$ cat src/rtl/cvxif_offload_ctrl_pkg.sv
// rtl/cvxif_offload_ctrl_pkg.sv - shared CV-X-IF offload types and configuration
package cvxif_offload_ctrl_pkg;

    localparam int CFG_XLEN           = 32;
    localparam int CFG_NR_OUTSTANDING = 4;
    localparam int ID_WIDTH           = $clog2(CFG_NR_OUTSTANDING);

    typedef logic [ID_WIDTH-1:0] id_t;

    typedef enum logic [1:0] {
        ST_IDLE   = 2'd0,
        ST_REQ    = 2'd1,
        ST_COMMIT = 2'd2
    } state_e;

    typedef struct packed {
        logic       valid;
        logic       wb;
        logic       killed;
        logic [4:0] rd;
    } entry_t;

endpackage

$ cat src/rtl/cvxif_id_table.sv
// rtl/cvxif_id_table.sv - in-flight offload ID table with lowest-free encoder
module cvxif_id_table
    import cvxif_offload_ctrl_pkg::*;
#(
    parameter int NrOutstanding = CFG_NR_OUTSTANDING,
    parameter int IdWidth       = $clog2(NrOutstanding)
) (
    input  logic               clk,
    input  logic               rst,
    input  logic               alloc_en,
    input  logic [IdWidth-1:0] alloc_id,
    input  entry_t             alloc_entry,
    input  logic               kill_all,
    input  logic               free_en,
    input  logic [IdWidth-1:0] free_id,
    input  logic [IdWidth-1:0] lookup_id,
    output entry_t             lookup_entry,
    output logic [IdWidth-1:0] free_idx,
    output logic               full,
    output logic               any_valid
);

    entry_t entries [NrOutstanding];

    // Free and allocate never target the same slot: a freed slot was valid, an allocated one was not.
    always_ff @(posedge clk or posedge rst) begin
        if (rst) begin
            for (int i = 0; i < NrOutstanding; i++) begin
                entries[i] <= '0;
            end
        end else begin
            for (int i = 0; i < NrOutstanding; i++) begin
                if (free_en && free_id == IdWidth'(i)) begin
                    entries[i] <= '0;
                end else if (alloc_en && alloc_id == IdWidth'(i)) begin
                    entries[i] <= alloc_entry;
                end else if (kill_all && entries[i].valid) begin
                    entries[i].killed <= 1'b1;
                end
            end
        end
    end

    assign lookup_entry = entries[lookup_id];

    always_comb begin
        free_idx  = '0;
        full      = 1'b1;
        any_valid = 1'b0;
        for (int i = NrOutstanding - 1; i >= 0; i--) begin
            if (!entries[i].valid) begin
                free_idx = IdWidth'(i);
                full     = 1'b0;
            end
            any_valid = any_valid | entries[i].valid;
        end
    end

endmodule

$ cat src/rtl/cvxif_offload_ctrl.sv
// rtl/cvxif_offload_ctrl.sv - sequences custom instructions onto the CV-X-IF coprocessor port
module cvxif_offload_ctrl
    import cvxif_offload_ctrl_pkg::*;
#(
    parameter int XLEN          = CFG_XLEN,
    parameter int NrOutstanding = CFG_NR_OUTSTANDING,
    parameter int IdWidth       = $clog2(NrOutstanding)
) (
    input  logic                clk_i,
    input  logic                rst_i,
    input  logic                flush_i,
    input  logic                issue_valid_i,
    output logic                issue_ready_o,
    input  logic [31:0]         issue_instr_i,
    input  logic [XLEN-1:0]     issue_rs1_i,
    input  logic [XLEN-1:0]     issue_rs2_i,
    input  logic [4:0]          issue_rd_i,
    output logic                accept_o,
    output logic                illegal_o,
    output logic                x_issue_valid_o,
    input  logic                x_issue_ready_i,
    output logic [31:0]         x_issue_instr_o,
    output logic [2*XLEN-1:0]   x_issue_rs_o,
    output logic [IdWidth-1:0]  x_issue_id_o,
    input  logic                x_issue_accept_i,
    input  logic                x_issue_writeback_i,
    output logic                x_commit_valid_o,
    output logic                x_commit_kill_o,
    output logic [IdWidth-1:0]  x_commit_id_o,
    input  logic                x_result_valid_i,
    output logic                x_result_ready_o,
    input  logic [IdWidth-1:0]  x_result_id_i,
    input  logic [XLEN-1:0]     x_result_data_i,
    input  logic [4:0]          x_result_rd_i,
    input  logic                x_result_we_i,
    output logic                wb_valid_o,
    input  logic                wb_ready_i,
    output logic [XLEN-1:0]     wb_data_o,
    output logic [4:0]          wb_rd_o,
    output logic                busy_o,
    output logic                err_o
);

    state_e             state_q, state_d;
    logic               active_q;
    logic [31:0]        instr_q;
    logic [XLEN-1:0]    rs1_q, rs2_q;
    logic [4:0]         rd_q;
    logic [IdWidth-1:0] id_q;
    logic               flushed_q;

    logic               issue_fire;
    logic               alloc_en;
    entry_t             alloc_entry;
    entry_t             res_entry;
    logic [IdWidth-1:0] free_idx;
    logic               full, any_valid;
    logic               route, free_en;
    logic               unused_rd;

    assign issue_fire = issue_valid_i && issue_ready_o;

    always_ff @(posedge clk_i or posedge rst_i) begin
        if (rst_i) begin
            state_q <= ST_IDLE;
        end else begin
            state_q <= state_d;
        end
    end

    always_comb begin
        state_d = state_q;
        case (state_q)
            ST_IDLE:   if (issue_fire) state_d = ST_REQ;
            ST_REQ:    if (x_issue_ready_i) state_d = x_issue_accept_i ? ST_COMMIT : ST_IDLE;
            ST_COMMIT: state_d = ST_IDLE;
            default:   state_d = ST_IDLE;
        endcase
    end

    // active_q holds the core-side ready low for the first cycle after reset release.
    always_comb begin
        issue_ready_o    = 1'b0;
        x_issue_valid_o  = 1'b0;
        accept_o         = 1'b0;
        illegal_o        = 1'b0;
        x_commit_valid_o = 1'b0;
        x_commit_kill_o  = 1'b0;
        alloc_en         = 1'b0;
        case (state_q)
            ST_IDLE: begin
                issue_ready_o = active_q && !full && !flush_i;
            end
            ST_REQ: begin
                x_issue_valid_o = 1'b1;
                if (x_issue_ready_i) begin
                    accept_o  = x_issue_accept_i;
                    illegal_o = !x_issue_accept_i;
                    alloc_en  = x_issue_accept_i;
                end
            end
            ST_COMMIT: begin
                x_commit_valid_o = 1'b1;
                x_commit_kill_o  = flushed_q || flush_i;
            end
            default: ;
        endcase
    end

    always_ff @(posedge clk_i or posedge rst_i) begin
        if (rst_i) begin
            active_q  <= 1'b0;
            instr_q   <= '0;
            rs1_q     <= '0;
            rs2_q     <= '0;
            rd_q      <= '0;
            id_q      <= '0;
            flushed_q <= 1'b0;
        end else begin
            active_q <= 1'b1;
            if (issue_fire) begin
                instr_q   <= issue_instr_i;
                rs1_q     <= issue_rs1_i;
                rs2_q     <= issue_rs2_i;
                rd_q      <= issue_rd_i;
                id_q      <= free_idx;
                flushed_q <= 1'b0;
            end else if (state_q == ST_REQ && flush_i) begin
                flushed_q <= 1'b1;
            end
        end
    end

    assign x_issue_instr_o = instr_q;
    assign x_issue_rs_o    = {rs2_q, rs1_q};
    assign x_issue_id_o    = id_q;
    assign x_commit_id_o   = id_q;

    // A request flushed while waiting for the coprocessor is allocated already killed.
    always_comb begin
        alloc_entry        = '0;
        alloc_entry.valid  = 1'b1;
        alloc_entry.wb     = x_issue_writeback_i;
        alloc_entry.killed = flushed_q || flush_i;
        alloc_entry.rd     = rd_q;
    end

    cvxif_id_table #(
        .NrOutstanding(NrOutstanding),
        .IdWidth      (IdWidth)
    ) u_id_table (
        .clk         (clk_i),
        .rst         (rst_i),
        .alloc_en    (alloc_en),
        .alloc_id    (id_q),
        .alloc_entry (alloc_entry),
        .kill_all    (flush_i),
        .free_en     (free_en),
        .free_id     (x_result_id_i),
        .lookup_id   (x_result_id_i),
        .lookup_entry(res_entry),
        .free_idx    (free_idx),
        .full        (full),
        .any_valid   (any_valid)
    );

    assign route            = res_entry.valid && !res_entry.killed && res_entry.wb && x_result_we_i;
    assign x_result_ready_o = active_q && (route ? wb_ready_i : 1'b1);
    assign wb_valid_o       = active_q && route && x_result_valid_i;
    assign err_o            = active_q && x_result_valid_i && !res_entry.valid;
    assign free_en          = x_result_valid_i && x_result_ready_o && res_entry.valid;
    assign wb_data_o        = x_result_data_i;
    assign wb_rd_o          = x_result_rd_i;
    assign busy_o           = any_valid || (state_q != ST_IDLE);

    // The stored rd is kept for debug visibility; writeback takes rd from the result.
    assign unused_rd = ^res_entry.rd;

endmodule

$ cat config.mk
export PLATFORM = asap7
export DESIGN_NAME = cvxif_offload_ctrl
export DESIGN_NICKNAME = d
export VERILOG_FILES = /design/src/rtl/cvxif_offload_ctrl_pkg.sv /design/src/rtl/cvxif_id_table.sv /design/src/rtl/cvxif_offload_ctrl.sv
export SDC_FILE = /design/constraint.sdc
export NUM_CORES = 1
export LEC_CHECK = 0
export BUFFER_PORTS_ARGS = -buffer_cell BUFx2_ASAP7_75t_R
export CAP_MARGIN = 20
export CORE_UTILIZATION = 30
export CORNER = TC
export CTS_BUF_LIST = BUFx4_ASAP7_75t_R
export CTS_CLUSTER_DIAMETER = 5
export DETAILED_ROUTE_END_ITERATION = 7
export PLACE_DENSITY = 0.56
export SETUP_SLACK_MARGIN = 40.0
export SKIP_CTS_REPAIR_TIMING = 1
export SLEW_MARGIN = 20
export SYNTH_ARGS = -nofsm -noshare
export SYNTH_HDL_FRONTEND = slang
export SYNTH_SLANG_ARGS = --single-unit
$ cat constraint.sdc
# times in ps, capacitances in fF
create_clock -name clk_i -period 461 [get_ports clk_i]
set_clock_uncertainty 20 [all_clocks]
set_input_delay 115.25 -clock clk_i [delete_from_list [all_inputs] [get_ports clk_i]]
set_output_delay 115.25 -clock clk_i [all_outputs]
set_load 0.5 [all_outputs]
==> results_tabular.tex, run 1 <==
\begin{tabular}{lr}
\hline
Metric & Value \\
\hline
\multicolumn{2}{l}{\textbf{Worst hold path}} \\
\quad HP Start & flushed\_q \\
\quad Hold Path Sink & flushed\_q \\
\quad Type of the worst min-delay path & reg -> reg \\
\quad Hold path depth & 1 \\
\multicolumn{2}{l}{\textbf{Cells and area}} \\
\quad Post-route core utilization & 39.35\% \\
\quad Final Instance Count excl. Fillers & approximately 1000 \\
\quad Fraction of layout cells with a size suffix above 1 & 44.91\% \\
\quad Ant. Diodes & 0 \\
\quad Area growth from synthesis to layout & 28.65\% \\
\quad Layout Nets & $\sim$1000 \\
\multicolumn{2}{l}{\textbf{STA}} \\
\quad Max-slew headroom & about 47\% \\
\quad Hold violation count in the final report & 0 \\
\quad Setup repair after global routing missed its margin & yes \\
\quad Part of the cycle the worst path needs & 91.19\% \\
\quad Worst slack on hold paths & 40.91 ps \\
\quad Final setup slack of the worst path & slightly above 40 ps \\
\quad Total count of max-transition violations in the final report & 0 \\
\quad Min cycle time layout & 420.4 ps \\
\quad Fin Setup TNS & 0 ps \\
\quad Maximum clock frequency & around 2.4 GHz \\
\quad Actual transition at the worst max-transition pin & between 150 and 200 ps \\
\quad Final setup fails & 0 \\
\multicolumn{2}{l}{\textbf{Global route}} \\
\quad Global route total overflow & 0 \\
\quad Maximum number of pins on one net before global-route repair & 98 \\
\quad Vias in the first global route & around 5600 \\
\quad Global routing usage summed across all routing layers & between 7 and 8\% \\
\quad Global-route wire length before repair & between 3000 and 4000 um \\
\multicolumn{2}{l}{\textbf{Clock network}} \\
\quad Clk buf depth & 2 \\
\quad Root buffer cell & BUFx4\_ASAP7\_75t\_R \\
\quad TritonCTS Buffers & 17 \\
\quad Clock-pin slew on the worst setup and hold paths & around 21 ps \\
\quad CTS sink cnt & 114 \\
\quad Number of levels in the clock H-tree & 4 \\
\quad Insertion delay of the later-clocked pin in the worst-skew pair & 72 ps \\
\quad TritonCTS clock tree & done \\
\multicolumn{2}{l}{\textbf{Routing}} \\
\quad Vias per Instance & 6.181 \\
\quad Number of antenna-violating nets in the routed design & 0 \\
\quad Average wire length per cell after detail routing & between 2 and 2.5 um \\
\quad Detailed-route DRC error count & 0 \\
\quad Vias & about 6200 \\
\quad Amount of wire on M4 after detailed routing & $\sim$180 um \\
\quad Routed length on M2 & slightly below 800 um \\
\quad M3 routed WL & between 900 and 1000 um \\
\quad Initial drt markers & 197 \\
\quad Detailed-route wire length & approximately 2000 um \\
\quad Number of search-and-repair iterations in the first detailed-routing pass & 2 \\
\multicolumn{2}{l}{\textbf{Setup path}} \\
\quad Required time reported for the critical path endpoint & roughly 330 ps \\
\quad Reg-to-Reg End & x\_issue\_instr\_o[25] \\
\quad Endpoint kind of the worst setup timing path & output port \\
\quad Internal reg-to-reg setup slack & approximately 100 ps \\
\quad Path depth of the worst reg2reg path & 5 \\
\quad Reg-to-reg startpoint & u\_id\_table.entries[7] \\
\quad Startpoint type of the worst setup path & primary input \\
\quad Largest fanout on the critical path & 5 \\
\quad Arr. time, crit path & between 200 and 300 ps \\
\quad Type of the setup path with the least slack & in -> out \\
\multicolumn{2}{l}{\textbf{Logic synthesis}} \\
\quad Syn. warnings & 1 \\
\quad Average footprint of a synthesized cell & around 0.14 um\^{}2 \\
\quad Sequential element share of the synthesized area & between 50\% and 60\% \\
\quad Post-synthesis cell type count & 26 \\
\quad Post-synthesis cell area & 81.08 um\^{}2 \\
\quad Number of flip-flops and latches in the synthesized netlist & roughly 110 \\
\quad Synthesized instance count & 579 \\
\multicolumn{2}{l}{\textbf{Placement}} \\
\quad Worst Setup Slack post-DPL & between 30 and 40 ps \\
\quad Detailed-placement wirelength estimate & about 1400 um \\
\quad Post-Place Cells & between 900 and 1000 \\
\quad Number of buffers inserted by port buffering & 217 \\
\quad Placer Congestion & 0.5243 \\
\multicolumn{2}{l}{\textbf{Floorplanning}} \\
\quad Die outline width & between 15 and 20 um \\
\quad Area of the core region & between 200 and 300 um\^{}2 \\
\quad Height of the die & about 18 um \\
\quad Die ar. & 340.0 um\^{}2 \\
\quad Top-level port count & $\sim$300 \\
\quad Initial cell density of the core & approximately 31\% \\
\quad Number of core rows & 60 \\
\multicolumn{2}{l}{\textbf{Run}} \\
\quad Number of violations of the max-capacitance limit & 0 \\
\multicolumn{2}{l}{\textbf{Power}} \\
\quad Highest ir drop seen on vdd & around 2.8 mV \\
\quad Leakage & 0.06930 uW \\
\quad Power per standard cell area & around 9300 mW/mm\^{}2 \\
\multicolumn{2}{l}{\textbf{Outcome}} \\
\quad Status & completed \\
\hline
\end{tabular}
-- cells in the mapped netlist --
master | number | area share (%)
AOI21x1_ASAP7_75t_R | 4 | 0.58
AND3x1_ASAP7_75t_R | 6 | 0.65
NOR2x1_ASAP7_75t_R | 4 | 0.43
OAI21x1_ASAP7_75t_R | 1 | 0.14
AO21x1_ASAP7_75t_R | 102 | 11
INVx2_ASAP7_75t_R | 1 | 0.072
BUFx4f_ASAP7_75t_R | 2 | 0.29
BUFx6f_ASAP7_75t_R | 4 | 0.72
DFFASRHQNx1_ASAP7_75t_R | 114 | 53
NAND2x1_ASAP7_75t_R | 15 | 1.6
OA21x2_ASAP7_75t_R | 103 | 13
OA31x2_ASAP7_75t_R | 2 | 0.54
NAND2x2_ASAP7_75t_R | 1 | 0.18
AND2x2_ASAP7_75t_R | 8 | 0.86
NAND3x1_ASAP7_75t_R | 1 | 0.20
TIEHIx1_ASAP7_75t_R | 1 | 0.054
BUFx3_ASAP7_75t_R | 4 | 0.43
AO211x2_ASAP7_75t_R | 1 | 0.29
NOR3x1_ASAP7_75t_R | 1 | 0.20
OR5x1_ASAP7_75t_R | 1 | 0.14
BUFx2_ASAP7_75t_R | 65 | 5.8
AND4x1_ASAP7_75t_R | 4 | 0.50
OA211x2_ASAP7_75t_R | 12 | 1.7
INVx1_ASAP7_75t_R | 112 | 6.0
OR3x1_ASAP7_75t_R | 2 | 0.22
OR4x1_ASAP7_75t_R | 8 | 1.0
-- power breakdown --
group / switching [uW] / total [uW] / internal (uW) / leakage, uW
clock: 116 / 195 / 79.0 / 0.00307
sequential: 34.7 / 409 / 374 / 0.0211
combinational: 147 / 361 / 214 / 0.0451
-- worst max-delay path: stages --
cell and delay, ps:
BUFx2_ASAP7_75t_R 21, INVx2_ASAP7_75t_R 13, OA31x2_ASAP7_75t_R 24, OA211x2_ASAP7_75t_R 47
NAND2x2_ASAP7_75t_R 18, OA31x2_ASAP7_75t_R 28, BUFx2_ASAP7_75t_R 17
-- cell families after synthesis --
logic type / count (synthesis) / share of synthesized area [%]
buf+inv: 188 / 13.40
compound gates: 225 / 27.24
other cells: 1 / 0.05395
simple gates: 51 / 6.006
flops: 114 / 53.30
-- layout by cell type (no fill, tap or decap), types with 3 or more instances in the layout --
cell type,instances
BUFx2_ASAP7_75t_R,217
OR4x1_ASAP7_75t_R,8
BUFx6f_ASAP7_75t_R,3
DFFASRHQNx1_ASAP7_75t_R,114
INVx3_ASAP7_75t_R,5
OA211x2_ASAP7_75t_R,12
NAND2x1_ASAP7_75t_R,14
AND3x1_ASAP7_75t_R,6
AND2x2_ASAP7_75t_R,8
AO21x1_ASAP7_75t_R,102
OA21x2_ASAP7_75t_R,103
INVx1_ASAP7_75t_R,110
INVx2_ASAP7_75t_R,9
AOI21x1_ASAP7_75t_R,4
AND4x1_ASAP7_75t_R,4
BUFx4_ASAP7_75t_R,18
NOR2x1_ASAP7_75t_R,4
BUFx3_ASAP7_75t_R,13
TIEHIx1_ASAP7_75t_R,115
-- how the worst max path moves through the flow --
stage | start | endpoint | slack, ps
after detailed placement | x_result_id_i[0] | x_result_ready_o | 31
after global placement | x_result_id_i[0] | x_result_ready_o | 31
final | x_result_id_i[0] | x_result_ready_o | 41
after CTS | x_result_id_i[0] | x_result_ready_o | 30
after global routing | u_id_table.entries[29] | x_result_ready_o | 32
after floorplan | x_result_id_i[0] | x_result_ready_o | 63
-- stage by stage --
stage,total power (uW),cell area (um^2)
2_1_floorplan,659.5,86.08
3_3_place_gp,765.0,100.8
3_5_place_dp,766.0,100.8
4_1_cts,961.2,103.5
5_1_grt,1005,104.3
6_report,964.9,104.3
-- sequential cells by signal (all words and copies together) (netlist names) --
register            flops
x_issue_instr_o        32
flushed_q               1
x_commit_id_o           2
rs1_q                  32
active_q                1
state_q                 2
rs2_q                  32
u_id_table.entries     12
-- layout make-up --
cell class	instances	area (um^2)
fill	1403	160.8
sequential	114	43.22
multi-input combinational	276	27.02
timing repair buffer	235	17.80
tie	115	5.030
inverter	113	5.001
tap	120	3.499
clock buffer	18	1.837
clock inverter	13	0.9040
-- layer usage --
layer | track usage [%] | vias to the layer above | part of all wire [%]
M5 | 3.628 | 16 | 8.2
M6 | 0.1267 | 0 | 0.049
M4 | 3.046 | 205 | 8.8
M3 | 12.80 | 370 | 44
M1 | - | 2306 | -
M2 | 16.15 | 3309 | 39
M7 | 0 | - | 0
Note: power is estimated with default switching activity, not from simulation.
==> inputs of run 2 (changes only) <==
==> constraint.sdc (replaced) <==
# times in ps, capacitances in fF
create_clock -name clk_i -period 461 [get_ports clk_i]
set_clock_uncertainty 20 [all_clocks]
set_input_delay 115.25 -clock clk_i [delete_from_list [all_inputs] [get_ports clk_i]]
set_output_delay 115.25 -clock clk_i [all_outputs]
set_load 5 [all_outputs]
==> run 2 against run 1 <==
Non-clock buffer count rose by 2. Combinational power rose by 35%. Clock-buffer cell count did not move. Flip-flop and latch count did not move. Total power up 14%. Via count is 0.19% higher. First-iteration DRC count fell by 9.6%. Sequential share of layout area shrank 0.29 points. Wire length rose by 0.29%. Largest cell class unchanged. Largest power group is now combinational cells.
==> results_tabular.tex, run 2 (synthesis gave the netlist of run 1 again) <==
\begin{tabular}{lr}
\hline
Metric & Value \\
\hline
\multicolumn{2}{l}{\textbf{Outcome}} \\
\quad Status & completed \\
\multicolumn{2}{l}{\textbf{Power}} \\
\quad Switching share of power & approximately 39\% \\
\quad Power per standard cell area & around 10000 mW/mm\^{}2 \\
\quad Combinational share of power & approximately 44\% \\
\quad Sequential cell fraction of total power & a little under two fifths \\
\quad Clock share of power & roughly a fifth \\
\quad PnR Total Power & $\sim$1100 uW \\
\quad Leakage & 0.07007 uW \\
\quad Highest ir drop seen on vdd & 3.342 mV \\
\quad Int Power & 676.6 uW \\
\quad Psw & $\sim$430 uW \\
\multicolumn{2}{l}{\textbf{Floorplanning}} \\
\quad Area of the core region & 265.1 um\^{}2 \\
\quad Die ar. & 340.0 um\^{}2 \\
\quad Number of core rows & 60 \\
\quad Height of the die & approximately 18 um \\
\quad Top-level port count & just under 300 \\
\quad Die outline width & approximately 18 um \\
\quad Initial cell density of the core & about 30\% \\
\multicolumn{2}{l}{\textbf{Routing}} \\
\quad Initial drt markers & 178 \\
\quad Detailed-route DRC error count & 0 \\
\quad Number of antenna-violating nets in the routed design & 0 \\
\quad Number of search-and-repair iterations in the first detailed-routing pass & 4 \\
\quad Vias per Instance & between 6 and 7 \\
\quad Detailed-route wire length & between 2000 and 2500 um \\
\quad Vias & 6218 \\
\quad Average wire length per cell after detail routing & approximately 2.0 um \\
\multicolumn{2}{l}{\textbf{Global route}} \\
\quad M4 usage in global routing & 3.262\% \\
\quad M2 track utilization from global routing & 15.78\% \\
\quad M3 track utilization from global routing & 12.91\% \\
\quad Vias in the first global route & approximately 5600 \\
\quad Global routing usage summed across all routing layers & 7.168\% \\
\quad Global-route wire length before repair & roughly 3100 um \\
\quad Global route total overflow & 0 \\
\quad Busiest grt layer & M2 \\
\quad Maximum number of pins on one net before global-route repair & 98 \\
\multicolumn{2}{l}{\textbf{Clock network}} \\
\quad TritonCTS Buffers & 17 \\
\quad Number of levels in the clock H-tree & 4 \\
\quad Clk buf depth & 2 \\
\quad Clock-pin slew on the worst setup and hold paths & 25 ps \\
\quad CTS sink cnt & about 110 \\
\quad TritonCTS clock tree & done \\
\quad Insertion delay of the later-clocked pin in the worst-skew pair & roughly 74 ps \\
\quad Root buffer cell & BUFx4\_ASAP7\_75t\_R \\
\multicolumn{2}{l}{\textbf{Cells and area}} \\
\quad Layout Nets & between 1000 and 1500 \\
\quad Area of all placed cells without fillers & 105.0 um\^{}2 \\
\quad Final Instance Count excl. Fillers & a little over 1000 \\
\quad Fraction of layout cells with a size suffix above 1 & between 40\% and 50\% \\
\quad Top library cells by usage in the layout, fill and taps aside & BUFx2\_ASAP7\_75t\_R (212), TIEHIx1\_ASAP7\_75t\_R (115), DFFASRHQNx1\_ASAP7\_75t\_R (114) \\
\quad Ant. Diodes & 0 \\
\quad Most frequent standard cell in the layout excluding fill and tap cells & BUFx2\_ASAP7\_75t\_R \\
\quad Area growth from synthesis to layout & 29.55\% \\
\multicolumn{2}{l}{\textbf{Setup path}} \\
\quad Startpoint of the worst setup timing path & u\_id\_table.entries[23] \\
\quad Type of the setup path with the least slack & reg -> out \\
\quad Startpoint type of the worst setup path & flip-flop \\
\quad Required time reported for the critical path endpoint & 326 ps \\
\quad Arr. time, crit path & 288 ps \\
\quad Endpoint kind of the worst setup timing path & output port \\
\quad Reg-to-reg startpoint & u\_id\_table.entries[23] \\
\quad Largest fanout on the critical path & 5 \\
\multicolumn{2}{l}{\textbf{STA}} \\
\quad Fin Setup TNS & 0 ps \\
\quad Max-slew headroom & 48.25\% \\
\quad Actual transition at the worst max-transition pin & $\sim$170 ps \\
\quad Total count of max-transition violations in the final report & 0 \\
\quad Min cycle time layout & approximately 420 ps \\
\quad Hold violation count in the final report & 0 \\
\quad Part of the cycle the worst path needs & 91.81\% \\
\quad Setup repair after global routing missed its margin & yes \\
\quad Maximum clock frequency & about 2.4 GHz \\
\quad Worst slack on hold paths & around 40 ps \\
\quad Final setup fails & 0 \\
\multicolumn{2}{l}{\textbf{Worst hold path}} \\
\quad HP Start & x\_issue\_accept\_i \\
\quad Type of the worst min-delay path & in -> reg \\
\multicolumn{2}{l}{\textbf{Placement}} \\
\quad Cell area after placement & 100.6 um\^{}2 \\
\quad Number of buffers inserted by port buffering & between 200 and 250 \\
\quad Placer Congestion & 0.5245 \\
\quad Detailed-placement wirelength estimate & 1416 um \\
\quad Post-Place Cells & a little under 1000 \\
\multicolumn{2}{l}{\textbf{Run}} \\
\quad Number of violations of the max-capacitance limit & 0 \\
\hline
\end{tabular}
[run 2: cell count changes in the layout (fill, tap and decap cells not counted), sizes merged]
cell,previous run,this run
BUF,253,255
CKINVDC,0,1
[run 2: area by class of cell]
| cell class | instances | area, um^2 |
|---|---|---|
| Multi-Input combinational cell | 276 | 27.08 |
| Tie cell | 115 | 5.030 |
| Clock buffer | 18 | 1.837 |
| Clock inverter | 14 | 1.312 |
| Tap cell | 120 | 3.499 |
| Timing Repair Buffer | 237 | 18.05 |
| Sequential cell | 114 | 43.22 |
| Fill cell | 1407 | 160.0 |
| Inverter | 113 | 5.016 |
[run 2: critical path, stage by stage, from the launching register on]
cell	delay, ps
DFFASRHQNx1_ASAP7_75t_R	81
BUFx6f_ASAP7_75t_R	30
OR4x1_ASAP7_75t_R	52
AND4x1_ASAP7_75t_R	27
BUFx3_ASAP7_75t_R	24
[run 2: metrics by stage]
step	worst slack (ps)	utilization, %
2_1_floorplan	51.65	-
3_3_place_gp	12.84	37.95
3_5_place_dp	14.45	37.95
4_1_cts	13.32	39.14
5_1_grt	26.25	39.63
6_report	37.78	39.63
[run 2: routing by layer]
metal | vias up | wire length (um)
M6 | 0 | 2
M4 | 189 | 197
M1 | 2311 | -
M7 | - | 0
M2 | 3303 | 782
M5 | 18 | 166
M3 | 397 | 911
[run 2: power groups by stage]
stage	Combinational (uW)	Clock, uW	Sequential [uW]
2_1_floorplan	376	0	410
3_3_place_gp	464	0	421
3_5_place_dp	466	0	420
4_1_cts	467	213	413
5_1_grt	507	222	412
6_report	486	208	408
[run 2: final timing paths]
path                                 endpoint  cells after the start  slack [ps]
worst max-delay path            issue_ready_o                      4          38
worst min-delay path               state_q[1]                      2          40
worst max register to register      rs1_q[26]                      5         119
worst min register to register      flushed_q                      1          40
max in group asynchronous            rs1_q[6]                      3         271
min in group asynchronous           rs2_q[31]                      2          43
